**config.mk**
```make
export PLATFORM = ihp-sg13g2
export DESIGN_NAME = regfile_dump
export DESIGN_NICKNAME = d
export VERILOG_FILES = /design/src/rtl/regfile_pkg.sv /design/src/rtl/regfile_dump.sv
export SDC_FILE = /design/constraint.sdc
export NUM_CORES = 1
export LEC_CHECK = 0
export BUFFER_PORTS_ARGS = -buffer_cell sg13g2_buf_4
export CAP_MARGIN = 20
export CORE_ASPECT_RATIO = 0.7
export CORE_MARGIN = 25
export CORE_UTILIZATION = 50
export CTS_BUF_LIST = sg13g2_buf_16
export CTS_CLUSTER_DIAMETER = 50
export DETAILED_ROUTE_END_ITERATION = 6
export PLACE_DENSITY = 0.9
export SYNTH_ARGS = -nofsm -noshare
export SYNTH_HDL_FRONTEND = slang
export SYNTH_SLANG_ARGS = --single-unit
export TNS_END_PERCENT = 5
```
**constraint.sdc**
```tcl
create_clock -name clk -period 1.52 [get_ports clk]
set_clock_uncertainty 0.1 [all_clocks]
set_input_delay 0.152 -clock clk [delete_from_list [all_inputs] [get_ports clk]]
set_output_delay 0.152 -clock clk [all_outputs]
set_load 0.01 [all_outputs]
```
**src/rtl/regfile_pkg.sv**
```systemverilog
// Shared register-file types and default widths used by the file and its read-side masters.
package regfile_pkg;

    localparam int REGFILE_DATA_W = 32;
    localparam int REGFILE_ADDR_W = 4;

    typedef enum logic [1:0] {
        IDLE  = 2'd0,
        RUN   = 2'd1,
        DRAIN = 2'd2
    } dump_state_t;

endpackage

```
**src/rtl/regfile_dump.sv**
```systemverilog
// Walks a register-file address window and streams addr/data beats for debug snapshot and context save.
// Latency: first beat valid 2 cycles after the accepted start, then one beat per cycle.
// Backpressure: one output register holds the beat steady while out_ready is low; reads pause.
module regfile_dump
    import regfile_pkg::*;
#(
    parameter int DATA = REGFILE_DATA_W,
    parameter int ADDR = REGFILE_ADDR_W
) (
    input  logic            clk,
    input  logic            reset,
    input  logic            start,
    input  logic            abort,
    input  logic [ADDR-1:0] base,
    input  logic [ADDR:0]   count,
    output logic            busy,
    output logic            done,
    output logic [ADDR-1:0] raddr,
    input  logic [DATA-1:0] rdata,
    output logic            out_valid,
    input  logic            out_ready,
    output logic [ADDR-1:0] out_addr,
    output logic [DATA-1:0] out_data,
    output logic            out_last
);

    localparam logic [ADDR:0]   DEPTH_CNT = {1'b1, {ADDR{1'b0}}};
    localparam logic [ADDR:0]   REM_ONE   = {{ADDR{1'b0}}, 1'b1};
    localparam logic [ADDR-1:0] PTR_ONE   = {{(ADDR-1){1'b0}}, 1'b1};

    dump_state_t     state, state_nxt;
    logic [ADDR-1:0] ptr, ptr_nxt;
    logic [ADDR:0]   remaining, remaining_nxt;
    logic            busy_nxt;
    logic            done_nxt;
    logic            out_valid_nxt;
    logic            out_last_nxt;
    logic [ADDR-1:0] out_addr_nxt;
    logic [DATA-1:0] out_data_nxt;
    logic            load;

    // The read address comes straight from the pointer register, so rdata
    // always belongs to the address the beat will be tagged with.
    assign raddr = ptr;
    assign load  = !out_valid || out_ready;

    always_comb begin
        state_nxt     = state;
        ptr_nxt       = ptr;
        remaining_nxt = remaining;
        busy_nxt      = busy;
        done_nxt      = 1'b0;
        out_valid_nxt = out_valid;
        out_last_nxt  = out_last;
        out_addr_nxt  = out_addr;
        out_data_nxt  = out_data;

        if (abort && state != IDLE) begin
            state_nxt     = IDLE;
            busy_nxt      = 1'b0;
            out_valid_nxt = 1'b0;
            out_last_nxt  = 1'b0;
        end else begin
            unique case (state)
                IDLE: begin
                    if (start && !abort) begin
                        if (count == '0) begin
                            done_nxt = 1'b1;
                        end else begin
                            ptr_nxt       = base;
                            remaining_nxt = (count > DEPTH_CNT) ? DEPTH_CNT : count;
                            busy_nxt      = 1'b1;
                            state_nxt     = RUN;
                        end
                    end
                end
                RUN: begin
                    if (load) begin
                        out_data_nxt  = rdata;
                        out_addr_nxt  = ptr;
                        out_last_nxt  = (remaining == REM_ONE);
                        out_valid_nxt = 1'b1;
                        ptr_nxt       = ptr + PTR_ONE;
                        remaining_nxt = remaining - REM_ONE;
                        if (remaining == REM_ONE) begin
                            state_nxt = DRAIN;
                        end
                    end
                end
                DRAIN: begin
                    if (out_valid && out_ready) begin
                        out_valid_nxt = 1'b0;
                        out_last_nxt  = 1'b0;
                        busy_nxt      = 1'b0;
                        done_nxt      = 1'b1;
                        state_nxt     = IDLE;
                    end
                end
                default: begin
                    state_nxt = IDLE;
                end
            endcase
        end
    end

    always_ff @(posedge clk or negedge reset) begin
        if (!reset) begin
            state     <= IDLE;
            ptr       <= '0;
            remaining <= '0;
            busy      <= 1'b0;
            done      <= 1'b0;
            out_valid <= 1'b0;
            out_last  <= 1'b0;
            out_addr  <= '0;
            out_data  <= '0;
        end else begin
            state     <= state_nxt;
            ptr       <= ptr_nxt;
            remaining <= remaining_nxt;
            busy      <= busy_nxt;
            done      <= done_nxt;
            out_valid <= out_valid_nxt;
            out_last  <= out_last_nxt;
            out_addr  <= out_addr_nxt;
            out_data  <= out_data_nxt;
        end
    end

endmodule
```
==> impl_metrics.py, run 1 <==
metrics = {
    "place": {
        "dp_hpwl_um": 7950,
        "place.gp.congestion": 0.575,
        "post_dp_cell_area_um2": 5530,
        "io_buffers": 89,
    },
    "timing": {
        "max_freq_mhz": 757,
        "worstMarginPinSlew_ps": 333,
        "setup_viol": 0,
        "finalSetupTns_ps": 0,
        "fanout_violations": 0,
        "grt_setup_unrepaired": "false",
        "report.final.hold_viol_count": 0,
        "maxSlewHeadroom_pct": 86.7,
        "fin_crit_ps": 1320,
        "slew_viol_final": 0,
        "hold_slack_ps": 53.3,
        "period_share_pct": 86.9,
    },
    "layout": {
        "drive_above_1_share_pct": 36.5,
        "num-nets-final": 350,
        "area.growth.synth_to_final_pct": 41.1,
        "fin_area_um2": 5970,
        "diodes": 0,
    },
    "route": {
        "ant_nets": 0,
        "wire_per_inst_um": 31.5,
        "vias": 1821,
        "wl_metal2_um": 4580,
        "wl_metal3_um": 4980,
        "drt_wl_total_um": 9670,
        "drt_iter0_markers": 195,
        "drc_errors": 0,
        "firstDrtPassIters": 4,
        "metal4_length_um": 113,
        "viasPerCell": 5.93,
    },
    "worst_setup_path": {
        "cp_max_fo": 8,
        "worstSetupPathType": "reg -> reg",
        "critPathRequiredTime_ps": 1460,
        "worstPathArrival_ps": 1260,
        "crit_path_end_kind": "flop",
        "critPathLaunchType": "flop",
    },
    "global_routing": {
        "grt.busiest_layer": "Metal2",
        "grt-ovfl-total": 0,
        "antenna_found_initial": 0,
        "grt_max_degree": 9,
        "grt_pass1_wl_um": 14800,
        "metal4_usage_pct": 0,
        "grtUsagemetal3_pct": 11.7,
        "groute.layer.metal2.usage_pct": 15.4,
        "grt_pass1_vias": 1994,
        "grt_use_total_pct": 6.66,
    },
    "synth": {
        "synth_cells": 192,
        "syn_avg_cell_area_um2": 22.0,
        "synth_top_area_share_pct": 59.1,
        "yosys_warnings": 1,
        "synth_common_cells": "51 x dfrbpq_1, 35 x mux2_1, 12 x o21ai_1",
        "synthMostInstantiatedCell": "dfrbpq_1",
        "yosysSeqAreaShare_pct": 59.1,
        "synth_fp_nets": 238,
        "synth_top_cell_by_area": "dfrbpq_1",
        "ys_top_cells_by_area": "dfrbpq_1 59%, mux2_1 15%, buf_8 2.8%, o21ai_1 2.6%, a21oi_2 2.1%",
        "synth_seq_cells": 51,
        "synth_ff_type": "dfrbpq_1",
        "ys_types": 26,
        "syn_area_um2": 4230,
    },
    "floorplan": {
        "initial_core_util_pct": 53.8,
        "tap_cells": 0,
        "top_level_ports": 90,
        "die_area_um2": 20300,
        "core_um2": 7860,
        "die_h_um": 127,
        "rows": 19,
        "die_w_um": 160,
    },
    "cts": {
        "clockBufferDepth": 2,
        "cts_root_buffer": "buf_16",
        "clk_latency_ps": 160,
        "cts_setup_buffers": 0,
        "hold_buffers": 0,
        "clk_pin_slew_ps": 20,
        "cts_made_buffers": 9,
        "cts_sinks": 51,
        "tritoncts": "built",
        "cts-resized-gates": 0,
        "cts.htree.levels": 3,
    },
    "outcome": {
        "status": "complete, no violations",
    },
    "pwr": {
        "p_clk_share_pct": 25.9,
        "finalPower_uw": 4840,
        "p_sw_share_pct": 20.5,
        "internal_power_uw": 3850,
        "pwr_density_cell_nw_per_um2": 812,
        "comb_power_share_pct": 21.3,
        "pwr-share-seq_pct": 52.8,
        "switchingPower_uw": 995,
        "vdd_drop_max_mv": 8.84,
        "p_leak_uw": 0.179,
    },
    "worst_hold_path": {
        "hp-class": "in -> reg",
    },
    "run": {
        "maxCapViolations": 0,
    },
}
-- critical path, cell delays in order (launching register included) --
cell and delay, ps:
dfrbpq_1 230, inv_1 60, nor4_2 190, buf_1 220, buf_2 210, mux2_1 190
-- layer usage --
| metal | part of all wire [%] | up-vias |
|---|---|---|
| Metal4 | 1.2 | 0 |
| Metal2 | 47 | 835 |
| Metal1 | - | 959 |
| Metal3 | 51 | 27 |
| Metal5 | 0 | - |
-- stage by stage --
| step | setup WS (ps) | cells | util [%] |
|---|---|---|---|
| 5_1_grt | 106 | 307 | 75.9 |
| 3_5_place_dp | 212 | 293 | 70.4 |
| 2_1_floorplan | 346 | 192 | - |
| 4_1_cts | 207 | 307 | 75.9 |
| 3_3_place_gp | 267 | 293 | 70.4 |
| 6_report | 200 | 307 | 75.9 |
-- state kept, by name (all words and copies together) (netlist names) --
register / flops
busy: 1
done: 1
out_addr: 4
out_data: 32
out_last: 1
out_valid: 1
raddr: 4
remaining: 5
state: 2
-- area by class of cell --
class / instances / area (um^2)
clock buffers: 9 / 408
clock inverters: 5 / 27.2
fillers: 302 / 1890
inverters: 7 / 38.1
multi-input cells: 123 / 1530
flip-flops and latches: 51 / 2500
repair buffers: 112 / 1470
-- cell families (layout without fill, tap and decap cells) --
kind of cell,count (synthesis),in the layout,share of synthesized area (%)
AND/OR/NAND/NOR,53,53,12.1
flip-flops,51,51,59.1
AO/OA/AOI/OAI,35,35,9.05
multiplexers,35,35,15.0
buffers and inverters,18,133,4.76
-- final timing paths --
path,start,to,slack [ps],cells past startpoint
setup / recovery,state[0],out_data[22],200,5
hold / removal,abort,done,50,2
setup reg to reg,state[0],out_data[22],200,5
hold reg to reg,out_addr[0],out_addr[0],190,2
max in group asynchronous,reset,out_data[15],770,3
min in group asynchronous,reset,remaining[3],270,2
-- power groups by stage --
stage	Combinational (uW)	Sequential (uW)	Clock, uW
finish	1030	2560	1250
detailed placement	1050	2570	0
CTS	1050	2560	1270
global placement	1030	2550	0
floorplan	364	2590	0
global route	1130	2600	1320
-- layout by cell type (no fill, tap or decap) --
cell	n
nor2b_1	5
o21ai_1	12
nor2_1	6
a21oi_2	6
dfrbpq_1	51
nand2_1	9
nor4_2	2
and2_1	1
nand2b_1	4
mux2_1	35
a21oi_1	6
buf_16	9
buf_4	89
and3_1	2
buf_1	19
nor2b_2	1
buf_2	4
nand4_1	3
nand3_1	9
nor3_1	5
inv_1	12
a221oi_1	2
a22oi_1	7
nand3b_1	2
a21o_1	1
a21o_2	1
nor4_1	4
(Power assumes the default switching activity.)
==> run 2, diff against run 1 <==
--- a/config.mk
+++ b/config.mk
@@ -7,13 +7,12 @@
 export LEC_CHECK = 0
 export BUFFER_PORTS_ARGS = -buffer_cell sg13g2_buf_4
 export CAP_MARGIN = 20
-export CORE_ASPECT_RATIO = 0.7
 export CORE_MARGIN = 25
-export CORE_UTILIZATION = 50
+export CORE_UTILIZATION = 54
 export CTS_BUF_LIST = sg13g2_buf_16
 export CTS_CLUSTER_DIAMETER = 50
 export DETAILED_ROUTE_END_ITERATION = 6
-export PLACE_DENSITY = 0.9
+export PLACE_DENSITY = 0.95
 export SYNTH_ARGS = -nofsm -noshare
 export SYNTH_HDL_FRONTEND = slang
 export SYNTH_SLANG_ARGS = --single-unit
==> constraint.sdc (replaced) <==
create_clock -name clk -period 1.55 [get_ports clk]
set_clock_uncertainty 0.1 [all_clocks]
set_input_delay 0.155 -clock clk [delete_from_list [all_inputs] [get_ports clk]]
set_output_delay 0.155 -clock clk [all_outputs]
set_load 0.01 [all_outputs]
==> run 2 against run 1 <==
  * Sequential share of layout area grew 0.089 points
  * First-iteration DRC count shrank 18%
  * Power is essentially flat
  * Count of clock-buffer cells in the layout is the same
  * Worst hold slack gained 5.3 ps
  * Die area shrank 5.5%
  * Critical path depth grew 1
  * Critical endpoint is now raddr[2]
==> impl_metrics.py, run 2 (synthesis results as in run 1) <==
metrics = {
    "worst_setup_path": {
        "crit_end": "raddr[2]",
        "cp_num_buf_inv": 2,
        "cp_max_fo": 7,
        "cp.depth": 6,
        "critPathLaunchType": "flop",
        "path_common_cell": "buf_1",
        "reg2reg_depth": 6,
        "path_delay_family": "buffers and inverters",
        "cp-startpoint": "out_valid",
        "worstSetupPathType": "reg -> reg",
        "crit_path_end_kind": "flop",
        "crit_chain": "nor2b_2 -> nor4_2 -> buf_1 -> a21o_2 -> buf_1 -> o21ai_1",
        "rr_endpoint": "raddr[2]",
        "crit_slowest_cell": "dfrbpq_1",
        "r2r_slack_ps": 170,
        "critPathRequiredTime_ps": 1470,
        "worstPathArrival_ps": 1300,
        "reg2reg_from": "out_valid",
        "cpPeakStageDelay_ps": 250,
    },
    "layout": {
        "reg_top3": "out_data (32), remaining (5)",
        "finish.utilization_pct": 78.0,
        "drive_above_1_share_pct": 37.0,
        "nFillCells": 246,
        "final_cell_mix": "89 x buf_4, 51 x dfrbpq_1, 35 x mux2_1",
        "diodes": 0,
        "area.growth.synth_to_final_pct": 40.8,
        "largest_reg_flops": 32,
        "num-nets-final": 348,
        "regMostFlops": "out_data",
        "final_common_cell": "buf_4",
    },
    "pwr": {
        "switchingPower_uw": 1070,
        "internal_power_uw": 3780,
        "p_sw_share_pct": 22.1,
        "p_leak_uw": 0.173,
        "vdd_drop_max_mv": 2.94,
        "pwr-share-seq_pct": 52.3,
        "comb_power_share_pct": 21.9,
        "p_clk_share_pct": 25.8,
        "pwr_density_cell_nw_per_um2": 814,
    },
    "timing": {
        "report.final.hold_viol_count": 0,
        "worstMarginPinSlew_ps": 355,
        "finalSetupTns_ps": 0,
        "grt_setup_unrepaired": "false",
        "hold_slack_ps": 58.6,
        "fin_ws_ps": 173,
        "fanout_violations": 0,
        "period_share_pct": 88.8,
        "maxSlewHeadroom_pct": 85.8,
        "fin_crit_ps": 1380,
        "setup_viol": 0,
        "max_freq_mhz": 726,
        "slew_viol_final": 0,
    },
    "cts": {
        "cts_setup_buffers": 0,
        "clockBufferDepth": 2,
        "cts.htree.levels": 3,
        "cts_sinks": 51,
        "clk_pin_slew_ps": 20,
        "cts_made_buffers": 9,
        "clk_latency_ps": 160,
        "cts-resized-gates": 0,
        "hold_buffers": 0,
        "cts_root_buffer": "buf_16",
        "tritoncts": "built",
    },
    "floorplan": {
        "initial_core_util_pct": 55.4,
        "tap_cells": 0,
        "rows": 23,
        "top_level_ports": 90,
        "die_area_um2": 19200,
        "die_h_um": 138,
        "core_um2": 7640,
        "die_w_um": 138,
    },
    "route": {
        "drt_wl_total_um": 11600,
        "drt_iter0_markers": 159,
        "ant_nets": 0,
        "viasPerCell": 6.68,
        "vias": 2038,
        "wire_per_inst_um": 38.2,
        "firstDrtPassIters": 4,
        "drc_errors": 0,
    },
    "place": {
        "io_buffers": 89,
        "pre_cts_slack_ps": 269,
        "dp_hpwl_um": 8260,
        "place.gp.congestion": 0.583,
    },
    "global_routing": {
        "grt_pass1_vias": 2096,
        "grt-ovfl-total": 0,
        "grt_pass1_wl_um": 16900,
        "antenna_found_initial": 0,
        "grt_max_degree": 9,
        "grt_use_total_pct": 8.15,
    },
    "outcome": {
        "status": "complete, no violations",
    },
    "worst_hold_path": {
        "hp-class": "in -> reg",
    },
    "run": {
        "maxCapViolations": 0,
    },
}
run 2: area by class of cell:
cell class,count,area [um^2],share of cell area (%)
inverter,7,38.1,0.640
sequential,51,2500,42.0
timing repair buffer,110,1450,24.4
clock inverter,5,27.2,0.457
clock buffer,9,408,6.86
multi-input combinational,123,1530,25.7
run 2: power by group through the flow:
stage,Sequential (uW),Combinational (uW),Clock [uW]
finish,2530,1060,1250
global placement,2500,1000,0
detailed placement,2530,1030,0
CTS,2530,1070,1250
global route,2570,1130,1300
floorplan,2540,357,0
run 2: how the worst min path moves through the flow:
stage	start	depth (start not counted)	slack, ps	end
after floorplan	reset	0	150	busy
after global placement	out_addr[2]	2	170	out_addr[2]
after detailed placement	out_addr[0]	2	190	out_addr[0]
after CTS	abort	2	50	state[1]
after global routing	abort	2	60	state[1]
final	abort	2	60	state[1]
run 2: stage by stage:
| step | std cells | cell area (um^2) | power [uW] |
|---|---|---|---|
| finish | 305 | 5950 | 4840 |
| global route | 305 | 5950 | 5000 |
| CTS | 305 | 5950 | 4860 |
| detailed placement | 291 | 5520 | 3560 |
| global placement | 291 | 5520 | 3500 |
| floorplan | 192 | 4230 | 2890 |
run 2: routing by layer:
layer   up-vias  GRT usage (%)  routed length (um)
Metal5        -              0                  12
Metal4        4          0.754                 578
Metal3       88           12.2                4990
Metal2      992           20.7                6060
Metal1      954              -                   -
==> run 3, diff against run 2 <==
--- a/config.mk
+++ b/config.mk
@@ -7,9 +7,10 @@
 export LEC_CHECK = 0
 export BUFFER_PORTS_ARGS = -buffer_cell sg13g2_buf_4
 export CAP_MARGIN = 20
+export CORE_ASPECT_RATIO = 0.6
 export CORE_MARGIN = 25
 export CORE_UTILIZATION = 54
-export CTS_BUF_LIST = sg13g2_buf_16
+export CTS_BUF_LIST = sg13g2_buf_4 sg13g2_buf_8 sg13g2_buf_16
 export CTS_CLUSTER_DIAMETER = 50
 export DETAILED_ROUTE_END_ITERATION = 6
 export PLACE_DENSITY = 0.95
==> run 3 against run 2 <==
  * Setup slack worse by 17 ps
  * Flip-flop and latch count did not move
  * Critical path depth did not move
  * Global-route usage decreased by 1.3 points
  * Combinational power about the same
  * Clock power is 60% lower
  * Critical endpoint is now out_data[11]
  * Largest cell class unchanged
==> impl_metrics.py, run 3 (synthesis results as in run 1) <==
metrics = {
    "cts": {
        "clockBufferDepth": 2,
        "tritoncts": "built",
        "cts_sinks": 51,
        "cts.htree.levels": 3,
        "cts_made_buffers": 9,
        "clk_latency_ps": 230,
        "clk_pin_slew_ps": 50,
        "cts_root_buffer": "buf_4",
        "cts-resized-gates": 0,
    },
    "floorplan": {
        "die_area_um2": 19500,
        "core_um2": 7310,
        "tap_cells": 0,
        "initial_core_util_pct": 57.8,
        "rows": 17,
        "die_w_um": 164,
        "top_level_ports": 90,
        "die_h_um": 119,
    },
    "timing": {
        "fanout_violations": 0,
        "fin_crit_ps": 1390,
        "period_share_pct": 90.0,
        "max_freq_mhz": 717,
        "worstMarginPinSlew_ps": 287,
        "maxSlewHeadroom_pct": 88.6,
        "grt_setup_unrepaired": "false",
        "hold_slack_ps": 15.0,
        "slew_viol_final": 0,
        "fin_ws_ps": 155,
        "report.final.hold_viol_count": 0,
        "finalSetupTns_ps": 0,
        "setup_viol": 0,
    },
    "layout": {
        "fin_cells": 316,
        "num-nets-final": 359,
        "final_common_cell": "buf_4",
        "diodes": 0,
        "finish.utilization_pct": 79.8,
        "reg_top3": "out_data (32), remaining (5)",
        "drive_above_1_share_pct": 35.4,
        "largest_reg_flops": 32,
        "final_cell_mix": "98 x buf_4, 51 x dfrbpq_1, 35 x mux2_1",
        "multi_input_area_um2": 1530,
        "nFillCells": 262,
        "regMostFlops": "out_data",
        "regArea_um2": 2500,
        "area.growth.synth_to_final_pct": 38.0,
    },
    "worst_setup_path": {
        "cp_max_fo": 8,
        "critPathRequiredTime_ps": 1560,
        "critPathLaunchType": "input pin",
        "worstSetupPathType": "in -> reg",
        "worstPathArrival_ps": 1410,
        "crit_path_end_kind": "flop",
    },
    "place": {
        "place.gp.congestion": 0.593,
        "dp_hpwl_um": 8000,
        "pre_cts_slack_ps": 231,
        "io_buffers": 89,
        "place_inst": 293,
    },
    "global_routing": {
        "groute.layer.metal2.usage_pct": 15.1,
        "grt_max_degree": 9,
        "grt_pass1_vias": 1965,
        "grt_pass1_wl_um": 14600,
        "grt_use_total_pct": 6.87,
        "grt.busiest_layer": "Metal2",
        "grtUsagemetal3_pct": 12.5,
        "grt-ovfl-total": 0,
        "metal4_usage_pct": 0.140,
        "antenna_found_initial": 0,
    },
    "route": {
        "viasPerCell": 5.93,
        "drt_iter0_markers": 170,
        "drc_errors": 0,
        "wire_per_inst_um": 31.4,
        "vias": 1874,
        "drt_wl_total_um": 9930,
        "firstDrtPassIters": 4,
        "ant_nets": 0,
    },
    "worst_hold_path": {
        "hp-class": "in -> reg",
    },
    "pwr": {
        "vdd_drop_max_mv": 4.38,
        "p_leak_uw": 0.150,
        "pwr_density_cell_nw_per_um2": 692,
    },
    "outcome": {
        "status": "complete, no violations",
    },
    "run": {
        "maxCapViolations": 0,
    },
}
==> run 3: area by class of cell <==
type / count / area share, %
clock buffer: 9 / 2.24
clock inverter: 5 / 0.466
inverter: 7 / 0.653
multi-input combinational: 123 / 26.2
sequential: 51 / 42.8
timing repair buffer: 121 / 27.6
==> run 3: worst paths after layout <==
path | startpoint | to | slack (ps) | cells past startpoint
hold reg to reg | out_addr[0] | out_addr[0] | 210 | 2
max in group asynchronous | reset | out_data[1] | 460 | 4
setup / recovery | abort | out_data[11] | 160 | 6
min in group asynchronous | reset | out_data[25] | 400 | 2
setup reg to reg | out_valid | out_data[11] | 200 | 5
hold / removal | rdata[26] | out_data[26] | 20 | 2
==> run 3: repair_timing <==
item,CTS,global route
hold endpoints to repair,1,8
setup buffers,0,0
hold buffers,1,8
==> run 3: stage by stage <==
| stage | instance area (um^2) | power [uW] |
|---|---|---|
| floorplan | 4230 | 2890 |
| global placement | 5530 | 3520 |
| detailed placement | 5530 | 3550 |
| CTS | 5700 | 4040 |
| global route | 5840 | 4220 |
| finish | 5840 | 4040 |
==> run 3: per-layer routing <==
metal / vias up / share of wire, % / wire length, um
Metal3: 54 / 52 / 5120
Metal5: - / 0 / 0
Metal4: 0 / 1.8 / 181
Metal2: 837 / 47 / 4630
Metal1: 983 / - / -
==> run 3: worst max-delay path, cell delays in order <==
cell           delay [ps]
dlygate4sd3_1         370
buf_4                 100
nor4_2                160
buf_1                 190
buf_1                 230
mux2_1                210
==> run 3: where the power goes <==
part	total, uW	internal, uW	switching [uW]
Sequential	2510	2300	215
Clock	499	224	275
Combinational	1030	627	402
Total	4040	3150	892
